### config.mk
export PLATFORM = ihp-sg13g2
export DESIGN_NAME = fir_stream_flat
export DESIGN_NICKNAME = d
export VERILOG_FILES = /design/src/rtl/fir_pkg.sv /design/src/rtl/fir_stream_if.sv /design/src/rtl/fir_mac.sv /design/src/rtl/fir_stream.sv /design/src/flat_wrapper.sv
export SDC_FILE = /design/constraint.sdc
export NUM_CORES = 1
export LEC_CHECK = 0
export ABC_AREA = 1
export BUFFER_PORTS_ARGS = -buffer_cell sg13g2_buf_2
export CORE_ASPECT_RATIO = 1.4
export CORE_UTILIZATION = 68
export CTS_CLUSTER_SIZE = 6
export DETAILED_ROUTE_END_ITERATION = 10
export PLACE_DENSITY_LB_ADDON = 0.2
export REMOVE_ABC_BUFFERS = 1
export SYNTH_ARGS = -nofsm -noshare
export SYNTH_HDL_FRONTEND = slang
export SYNTH_SLANG_ARGS = --single-unit
### constraint.sdc
create_clock -name clk -period 8.8 [get_ports clk]
set_input_delay 1.32 -clock clk [delete_from_list [all_inputs] [get_ports clk]]
set_output_delay 1.32 -clock clk [all_outputs]
set_load 0.02 [all_outputs]
### src/rtl/fir_pkg.sv
// Shared state type and width helpers for the multi-channel streaming FIR.
package fir_pkg;

    typedef enum logic [1:0] {IDLE, MAC, OUT} state_t;

    function automatic int ch_width(input int ch);
        return (ch > 1) ? $clog2(ch) : 1;
    endfunction

    function automatic int acc_width(input int width, input int cwidth, input int n);
        return width + cwidth + $clog2(n);
    endfunction

endpackage

### src/rtl/fir_stream_if.sv
// Sample stream, coefficient write port and result stream of fir_stream.
interface fir_stream_if
    import fir_pkg::*;
#(
    parameter int N      = 4,
    parameter int WIDTH  = 8,
    parameter int CWIDTH = 8,
    parameter int OWIDTH = 20,
    parameter int CH     = 2
);
    localparam int CW = ch_width(CH);
    localparam int KW = $clog2(N);

    logic                     in_valid;
    logic                     in_ready;
    logic [CW-1:0]            in_ch;
    logic signed [WIDTH-1:0]  sample_in;
    logic                     coef_we;
    logic [KW-1:0]            coef_addr;
    logic signed [CWIDTH-1:0] coef_data;
    logic                     coef_err;
    logic                     out_valid;
    logic                     out_ready;
    logic [CW-1:0]            out_ch;
    logic signed [OWIDTH-1:0] sample_out;
    logic                     sat;

    modport master (
        output in_valid, in_ch, sample_in, coef_we, coef_addr, coef_data, out_ready,
        input  in_ready, coef_err, out_valid, out_ch, sample_out, sat
    );

    modport slave (
        input  in_valid, in_ch, sample_in, coef_we, coef_addr, coef_data, out_ready,
        output in_ready, coef_err, out_valid, out_ch, sample_out, sat
    );

endinterface

### src/rtl/fir_mac.sv
// Signed multiply-accumulate datapath with output sign-extension or saturation.
module fir_mac #(
    parameter int WIDTH  = 8,
    parameter int CWIDTH = 8,
    parameter int OWIDTH = 20,
    parameter int AW     = 18
) (
    input  logic                     clk,
    input  logic                     rst,
    input  logic                     i_clear,
    input  logic                     i_en,
    input  logic signed [WIDTH-1:0]  i_x,
    input  logic signed [CWIDTH-1:0] i_c,
    output logic signed [OWIDTH-1:0] o_res,
    output logic                     o_sat
);
    localparam int PW = WIDTH + CWIDTH;

    logic signed [PW-1:0] w_prod;
    logic signed [AW-1:0] w_sum;
    logic signed [AW-1:0] r_acc;

    assign w_prod = i_x * i_c;
    assign w_sum  = r_acc + {{(AW-PW){w_prod[PW-1]}}, w_prod};

    always_ff @(posedge clk) begin
        if (rst || i_clear) begin
            r_acc <= '0;
        end else if (i_en) begin
            r_acc <= w_sum;
        end
    end

    // Result is taken from the sum including the final tap, so no extra cycle is spent.
    generate
        if (OWIDTH >= AW) begin : g_ext
            assign o_res = OWIDTH'(w_sum);
            assign o_sat = 1'b0;
        end else begin : g_clamp
            localparam logic signed [AW-1:0] MAXV = {{(AW-OWIDTH+1){1'b0}}, {(OWIDTH-1){1'b1}}};
            localparam logic signed [AW-1:0] MINV = {{(AW-OWIDTH+1){1'b1}}, {(OWIDTH-1){1'b0}}};
            always_comb begin
                o_res = w_sum[OWIDTH-1:0];
                o_sat = 1'b0;
                if (w_sum > MAXV) begin
                    o_res = MAXV[OWIDTH-1:0];
                    o_sat = 1'b1;
                end else if (w_sum < MINV) begin
                    o_res = MINV[OWIDTH-1:0];
                    o_sat = 1'b1;
                end
            end
        end
    endgenerate

endmodule

### src/rtl/fir_stream.sv
// Multi-channel time-multiplexed FIR: per-channel delay lines, shared coefficients, one MAC per cycle.
module fir_stream
    import fir_pkg::*;
#(
    parameter int N      = 4,
    parameter int WIDTH  = 8,
    parameter int CWIDTH = 8,
    parameter int OWIDTH = 20,
    parameter int CH     = 2
) (
    input logic        clk,
    input logic        rst,
    fir_stream_if.slave bus
);
    localparam int CW = ch_width(CH);
    localparam int AW = acc_width(WIDTH, CWIDTH, N);
    localparam int KW = $clog2(N);

    state_t                   r_state;
    logic [KW-1:0]            r_k;
    logic [CW-1:0]            r_ch;
    logic signed [WIDTH-1:0]  r_x [CH][N];
    logic signed [CWIDTH-1:0] r_coef [N];
    logic                     r_out_valid;
    logic [CW-1:0]            r_out_ch;
    logic signed [OWIDTH-1:0] r_sample_out;
    logic                     r_sat;
    logic                     r_coef_err;

    logic                     w_accept;
    logic                     w_coef_wr;
    logic                     w_last;
    logic signed [OWIDTH-1:0] w_res;
    logic                     w_sat;

    assign w_accept  = (r_state == IDLE) && bus.in_valid && (int'(bus.in_ch) < CH);
    assign w_coef_wr = (r_state == IDLE) && bus.coef_we && (int'(bus.coef_addr) < N);
    assign w_last    = (r_state == MAC) && (r_k == KW'(N - 1));

    fir_mac #(
        .WIDTH  (WIDTH),
        .CWIDTH (CWIDTH),
        .OWIDTH (OWIDTH),
        .AW     (AW)
    ) u_mac (
        .clk     (clk),
        .rst     (rst),
        .i_clear (w_accept),
        .i_en    (r_state == MAC),
        .i_x     (r_x[r_ch][r_k]),
        .i_c     (r_coef[r_k]),
        .o_res   (w_res),
        .o_sat   (w_sat)
    );

    always_ff @(posedge clk) begin
        if (rst) begin
            r_state      <= IDLE;
            r_k          <= '0;
            r_ch         <= '0;
            r_out_valid  <= 1'b0;
            r_out_ch     <= '0;
            r_sample_out <= '0;
            r_sat        <= 1'b0;
            r_coef_err   <= 1'b0;
            for (int unsigned k = 0; k < N; k++) begin
                r_coef[k] <= CWIDTH'(1);
                for (int unsigned c = 0; c < CH; c++) begin
                    r_x[c][k] <= '0;
                end
            end
        end else begin
            r_coef_err <= bus.coef_we && (r_state != IDLE);
            if (w_coef_wr) begin
                r_coef[bus.coef_addr] <= bus.coef_data;
            end
            case (r_state)
                IDLE: begin
                    if (w_accept) begin
                        for (int unsigned i = N - 1; i > 0; i--) begin
                            r_x[bus.in_ch][i] <= r_x[bus.in_ch][i-1];
                        end
                        r_x[bus.in_ch][0] <= bus.sample_in;
                        r_ch    <= bus.in_ch;
                        r_k     <= '0;
                        r_state <= MAC;
                    end
                end
                MAC: begin
                    r_k <= r_k + 1'b1;
                    if (w_last) begin
                        r_state      <= OUT;
                        r_out_valid  <= 1'b1;
                        r_sample_out <= w_res;
                        r_sat        <= w_sat;
                        r_out_ch     <= r_ch;
                    end
                end
                OUT: begin
                    if (bus.out_ready) begin
                        r_out_valid <= 1'b0;
                        r_state     <= IDLE;
                    end
                end
                default: r_state <= IDLE;
            endcase
        end
    end

    assign bus.in_ready   = (r_state == IDLE);
    assign bus.out_valid  = r_out_valid;
    assign bus.out_ch     = r_out_ch;
    assign bus.sample_out = r_sample_out;
    assign bus.sat        = r_sat;
    assign bus.coef_err   = r_coef_err;

endmodule
### src/flat_wrapper.sv
// flat-port wrapper written by rule: the top's interface ports become plain ports
module fir_stream_flat import fir_pkg::*;
#(
    parameter int N      = 4,
    parameter int WIDTH  = 8,
    parameter int CWIDTH = 8,
    parameter int OWIDTH = 20,
    parameter int CH     = 2
)
  (clk, rst, bus_in_valid, bus_in_ch, bus_sample_in, bus_coef_we, bus_coef_addr, bus_coef_data, bus_out_ready, bus_in_ready, bus_coef_err, bus_out_valid, bus_out_ch, bus_sample_out, bus_sat);
  fir_stream_if #(.N(N), .WIDTH(WIDTH), .CWIDTH(CWIDTH), .OWIDTH(OWIDTH), .CH(CH)) bus_i ();
  input logic clk;
  input logic rst;
  input wire logic [$bits(bus_i.in_valid)-1:0] bus_in_valid;
  input wire logic [$bits(bus_i.in_ch)-1:0] bus_in_ch;
  input wire logic [$bits(bus_i.sample_in)-1:0] bus_sample_in;
  input wire logic [$bits(bus_i.coef_we)-1:0] bus_coef_we;
  input wire logic [$bits(bus_i.coef_addr)-1:0] bus_coef_addr;
  input wire logic [$bits(bus_i.coef_data)-1:0] bus_coef_data;
  input wire logic [$bits(bus_i.out_ready)-1:0] bus_out_ready;
  output wire logic [$bits(bus_i.in_ready)-1:0] bus_in_ready;
  output wire logic [$bits(bus_i.coef_err)-1:0] bus_coef_err;
  output wire logic [$bits(bus_i.out_valid)-1:0] bus_out_valid;
  output wire logic [$bits(bus_i.out_ch)-1:0] bus_out_ch;
  output wire logic [$bits(bus_i.sample_out)-1:0] bus_sample_out;
  output wire logic [$bits(bus_i.sat)-1:0] bus_sat;
  assign bus_i.in_valid = bus_in_valid;
  assign bus_i.in_ch = bus_in_ch;
  assign bus_i.sample_in = bus_sample_in;
  assign bus_i.coef_we = bus_coef_we;
  assign bus_i.coef_addr = bus_coef_addr;
  assign bus_i.coef_data = bus_coef_data;
  assign bus_i.out_ready = bus_out_ready;
  assign bus_in_ready = bus_i.in_ready;
  assign bus_coef_err = bus_i.coef_err;
  assign bus_out_valid = bus_i.out_valid;
  assign bus_out_ch = bus_i.out_ch;
  assign bus_sample_out = bus_i.sample_out;
  assign bus_sat = bus_i.sat;
  fir_stream #(.N(N), .WIDTH(WIDTH), .CWIDTH(CWIDTH), .OWIDTH(OWIDTH), .CH(CH)) u_core (.clk(clk), .rst(rst), .bus(bus_i));
endmodule
==> results.cfg, run 1 <==
[status]
status = finished with violations
violations = max-fanout violations

[setup_path]
cp_common_cell = nand2_2
criticalPathCategory = reg -> reg
critPathSlowestCell = dfrbpq_1
critPathLaunchType = register
r2r_cells = 39
crit_buf_inv = 4
delay_of_the_slowest_cell_on_the_worst_path_ns = 0.37
path_max_fanout = 8
critical_path.endpoint_type = register
timing.critical_path.required_ns = 9.04
cp.arrival_ns = 4.34
largest_delay_contributor_family_on_the_critical_path = simple AND/OR/NAND/NOR gates
cp_num_cells = 39

[timing]
finalClockSkew_ns = 0.00707
final_min_period_over_clock_period_pct = 46.6
fmaxAchievable_mhz = 244
hold-worst-slack_ns = 0.292
post-route-min-period_ns = 4.10
report.final.slew_viol_count = 0
grt_setup_unrepaired = false
worstMarginPinSlew_ns = 0.539
pins_over_their_fanout_limit = 1
maxSlewHeadroom_pct = 78.5
setup_viol = 0
finalSetupTns_ns = 0
finalHoldViolCount = 0

[floorplanning]
fp.coreArea_um2 = 27900
num_io_pins = 49
tap_cells = 0
die_area_um2 = 41600
initial_core_util_pct = 69.2
die_x_um = 177
placementRows = 52
die_height_um = 234

[finish]
regArea_um2 = 7010
n_fill_cell = 1252
multi_input_comb_area_um2 = 10300
post_route_cells_drive_above_1_share_pct = 12.7
flow.area_growth_from_synthesis_pct = 14.0
finish.utilization_pct = 78.9
finalNonFillerCells = 1789
finish.net_count = 1800
fin_area_um2 = 22000
antenna_cells_inserted = 0

[yosys]
syn_std_cell_area_um2 = 19300
synth_top_area_share_pct = 36.3
post_synth_num_cell_types = 34
synthCells = 1535
cell_with_the_most_instances_after_synthesis = nand2_1
synth_ff_type = dfrbpq_1
synth-seq-area-share_pct = 36.3
ranking_of_synthesized_cells_by_area = dfrbpq_1 (36%), nand2_1 (13%), o21ai_1 (8.5%)
yosys.area.top_type = dfrbpq_1
netlist_top_cells_count = nand2_1 (348), inv_1 (183), o21ai_1 (180)
synth_warn = 1
synth_area_per_cell_um2 = 12.6
synth_seq_cells = 143

[clocking]
cts.path.max_buffers = 3
cts-root-buf = buf_8
cts_tree = built
post_cts.resized_instances = 0
postCtsSetupBuffers = 0
cts_htree_levels = 5
clock_insertion_delay_at_the_later_pin_of_the_skew_report_ns = 0.36
number_of_hold_buffers_added_after_cts = 0
clock_slew_seen_by_the_registers_of_the_worst_setup_and_hold_paths_ns = 0.03
cts_sinks = 143
tritoncts.num_buffers = 49

[global_routing]
grt_start_max_net_pins = 17
grt_first_pass_wirelength_mm = 59.3
grt_usage_pct = 11.8
grt_antenna_before_repair = 0
grt_pass1_vias = 9772
globalRoute.totalOverflow = 0

[placed_design]
hpwl_mm = 27.4
routability_congestion_estimate = 0.469
placedInstanceArea_um2 = 20400
place.detailed.instances = 1725
io_buffers = 47

[power]
power-per-cell-area_nw_per_um2 = 89.5
static-leakage-power_nw = 497
max-vdd-ir-drop_mv = 3.96

[detailed_routing]
drcViolationCount = 0
number_of_nets_with_antenna_violations_after_detailed_routing = 0
route.detailed.vias_per_inst = 5.69
drt_first_pass_iters = 4
drt-total-wl_mm = 36.1
initialDrtViolationCount = 714
wire_per_inst_um = 20.2
via_count = 10200

[min_path]
min_path_cells = 2
hold_path_class = reg -> reg

[job]
max_cap_violations = 0
==> cells in the final DEF (no fill, tap or decap), types with 58 or more instances in the layout <==
| cell | netlist | layout |
|---|---|---|
| xnor2_1 | 72 | 72 |
| nand2_2 | 81 | 81 |
| a21oi_1 | 103 | 103 |
| nand2_1 | 348 | 348 |
| tiehi | 1 | 143 |
| nand3_1 | 115 | 115 |
| o21ai_1 | 180 | 180 |
| inv_1 | 183 | 198 |
| nor2_1 | 83 | 83 |
| dfrbpq_1 | 143 | 143 |
| buf_1 | 37 | 58 |
==> state kept, by name, indices dropped and copies added (netlist names), named ones only <==
signal	cells
u_core.r_k	2
u_core.bus.sample_out	18
u_core.r_x	64
u_core.bus.out_valid	1
u_core.bus.out_ch	1
u_core.u_mac.r_acc	18
u_core.bus.coef_err	1
u_core.r_ch	1
u_core.r_coef	32
u_core.r_state	2
==> report_power, final <==
part	internal, mW	total (mW)	switching (mW)
clock	0.543	0.785	0.241
sequential	0.903	0.912	0.00860
combinational	0.0979	0.276	0.178
==> routing by layer <==
layer,wire length (um),global-route usage [%]
Metal2,20400,32.8
Metal3,13100,15.6
Metal4,2570,0.846
Metal5,40,0
==> final timing paths <==
path	to	slack, ns	startpoint
worst max-delay path	u_core.u_mac.r_acc[17]$_SDFFE_PP0P_	4.70	register
worst min-delay path	u_core.r_coef[2][5]$_SDFFCE_PN0P_	0.29	u_core.r_coef[2][5]$_SDFFCE_PN0P_
worst max register to register	u_core.u_mac.r_acc[17]$_SDFFE_PP0P_	4.70	register
worst min register to register	u_core.r_coef[2][5]$_SDFFCE_PN0P_	0.29	u_core.r_coef[2][5]$_SDFFCE_PN0P_
==> kinds of logic after synthesis <==
| group | count (synthesis) | share of synthesized area, % |
|---|---|---|
| simple gates | 720 | 30.9 |
| compound gates | 299 | 14.4 |
| buf+inv | 263 | 10.2 |
| flops | 143 | 36.3 |
| xor+xnor | 103 | 7.74 |
| mux | 5 | 0.470 |
| other cells | 2 | 0.0751 |
==> per-stage QoR <==
stage | setup WS, ns | power (mW)
after floorplan | 5.32 | 1.13
after global placement | 4.94 | 1.18
after detailed placement | 4.81 | 1.19
after CTS | 4.75 | 1.97
after global routing | 4.26 | 2.04
final | 4.70 | 1.97
==> layout make-up <==
type | count | area share (%)
Inverter | 206 | 5.52
Tie cell | 144 | 4.74
Sequential cell | 143 | 31.8
Clock buffer | 49 | 6.83
Clock inverter | 15 | 0.371
Timing Repair Buffer | 105 | 3.85
Multi-Input combinational cell | 1127 | 46.9
==> worst reg2reg max path, delay by kind of cell (launching register included) <==
kind	cells	stage delay, ns
buffers and inverters	4	0.55
AOI/OAI and AO/OA	4	0.48
xor gates and xnor gates	1	0.17
and+or+nand+nor	30	2.41
DFF	1	0.37
No activity file was read; power rests on OpenSTA's default activity.
==> run 2: changes to the inputs <==
Settings changed: CORE_UTILIZATION 68 to 57.
Clock period 8.8 ns to 3.3 ns, I/O delays scaled along.
==> results.cfg, run 2 (same netlist as run 1, synthesis figures left out) <==
[status]
violations = max-fanout violations, negative setup slack
status = finished with violations

[clocking]
number_of_hold_buffers_added_after_cts = 0
cts_htree_levels = 5
cts_tree = built
cts_sinks = 143
cts.path.max_buffers = 3
clock_insertion_delay_at_the_later_pin_of_the_skew_report_ns = 0.38
tritoncts.num_buffers = 49
clock_slew_seen_by_the_registers_of_the_worst_setup_and_hold_paths_ns = 0.03
cts-root-buf = buf_8

[setup_path]
timing.critical_path.required_ns = 3.56
critPathLaunchType = register
cp_common_cell = nand3_1
cp.arrival_ns = 4.01
criticalPathCategory = reg -> reg
critPathSlowestCell = dfrbpq_2
critical_path.endpoint_type = register
path_max_fanout = 8
delay_of_the_slowest_cell_on_the_worst_path_ns = 0.21

[finish]
final_cell_mix = buf_1 (378), nand2_1 (307), inv_1 (191)
largest_register_ffs = 64
finish.net_count = 2170
n_fill_cell = 1544
finish.utilization_pct = 76.5
antenna_cells_inserted = 0
layout_commonest_cell = buf_1
post_route_cells_drive_above_1_share_pct = 17.0
flow.area_growth_from_synthesis_pct = 32.2
registers.top_by_ff_count = u_core.r_x
top_regs = u_core.r_x x64, u_core.r_coef x32

[timing]
maxSlewHeadroom_pct = 81.6
report.final.slew_viol_count = 0
finalHoldViolCount = 0
worstMarginPinSlew_ns = 0.462
setup_viol = 16
final_min_period_over_clock_period_pct = 114
fmaxAchievable_mhz = 267
post-route-min-period_ns = 3.75
grt_setup_unrepaired = true
fin_ws_ns = -0.446
pins_over_their_fanout_limit = 1
finalClockSkew_ns = 0.0275

[detailed_routing]
drt-total-wl_mm = 41.0
drt_first_pass_iters = 5
route.detailed.vias_per_inst = 5.33
number_of_nets_with_antenna_violations_after_detailed_routing = 0
via_count = 11500
initialDrtViolationCount = 741
wire_per_inst_um = 19.0
drcViolationCount = 0

[floorplanning]
placementRows = 57
tap_cells = 0
initial_core_util_pct = 57.8
die_x_um = 191
die_area_um2 = 48200
die_height_um = 253
fp.coreArea_um2 = 33400
num_io_pins = 49

[global_routing]
grt_usage_pct = 10.9
grt_first_pass_wirelength_mm = 63.5
grt_antenna_before_repair = 0
grt_pass1_vias = 10700
globalRoute.totalOverflow = 0
grt_start_max_net_pins = 17

[power]
max-vdd-ir-drop_mv = 5.55
static-leakage-power_nw = 658
post-layout-total-power_mw = 5.54
power-per-cell-area_nw_per_um2 = 217

[placed_design]
place_worst_setup_slack_ns = -0.257
io_buffers = 47
routability_congestion_estimate = 0.513
hpwl_mm = 30.1

[min_path]
hold_path_class = reg -> reg
hp-start = u_core.r_coef[2][1]$_SDFFCE_PN0P_

[job]
max_cap_violations = 0
[run 2: cell count changes in the layout (fill, tap and decap cells not counted), moves of 6 or more]
cell     change
buf_8       +17
nor2_2      +13
a21oi_2     +18
buf_4        +8
inv_1        -7
a21oi_1     -18
nand2_1     -41
nor2_1      -13
buf_2       +22
buf_1      +320
nand2_2     +41
inv_2        +6
[run 2: final timing paths]
| path | endpoint | slack, ns | cells after the start |
|---|---|---|---|
| worst max-delay path | u_core.u_mac.r_acc[17]$_SDFFE_PP0P_ | -0.45 | 38 |
| worst min-delay path | u_core.r_coef[2][1]$_SDFFCE_PN0P_ | 0.29 | 2 |
| worst max register to register | u_core.u_mac.r_acc[17]$_SDFFE_PP0P_ | -0.45 | 38 |
| worst min register to register | u_core.r_coef[2][1]$_SDFFCE_PN0P_ | 0.29 | 2 |
[run 2: cell type report]
class	instances	area, um2	area share [%]
multi-input cells	1127	10600	41.7
flip-flops and latches	143	7010	27.5
repair buffers	475	4020	15.7
clock buffers	49	1500	5.89
inverters	206	1230	4.82
tie cells	144	1050	4.09
clock inverters	15	81.6	0.320
[run 2: repair_timing]
| action | in CTS | in global routing |
|---|---|---|
| pin swaps | 30 | 105 |
| setup endpoints to repair | 10 | 18 |
| setup buffers | 45 | 43 |
| resized for setup | 28 | 87 |
[run 2: power breakdown]
| part | switching [mW] | internal [mW] |
|---|---|---|
| combinational | 0.563 | 0.440 |
| clock | 0.657 | 1.45 |
| sequential | 0.0238 | 2.41 |
[run 2: worst max-delay path, delay by kind of cell, from the launching register on]
kind	cells	cell delay, ns
buf+inv	8	0.63
flops	1	0.21
xor+xnor	2	0.40
simple gates	25	2.01
compound gates	3	0.37
[run 2: stage by stage]
stage	setup TNS (ns)	cell area [um2]	cells	hold slack, ns
after floorplan	-1.04	19600	1620	0.267
after global placement	-0.714	22800	2010	0.279
after detailed placement	-1.81	22800	2010	0.284
after CTS	-1.40	24900	2118	0.258
after global routing	-8.18	25500	2159	0.218
final	-4.62	25500	2159	0.292
[run 2: metal layers]
metal   part of all wire (%)  routed length (um)  vias to the layer above  track usage (%)
Metal5                 0.088                  36                        -                0
Metal1                     -                   -                     6075                -
Metal3                    36               14700                      438             14.6
Metal2                    56               23100                     4998             29.9
Metal4                   7.6                3110                        3            0.736
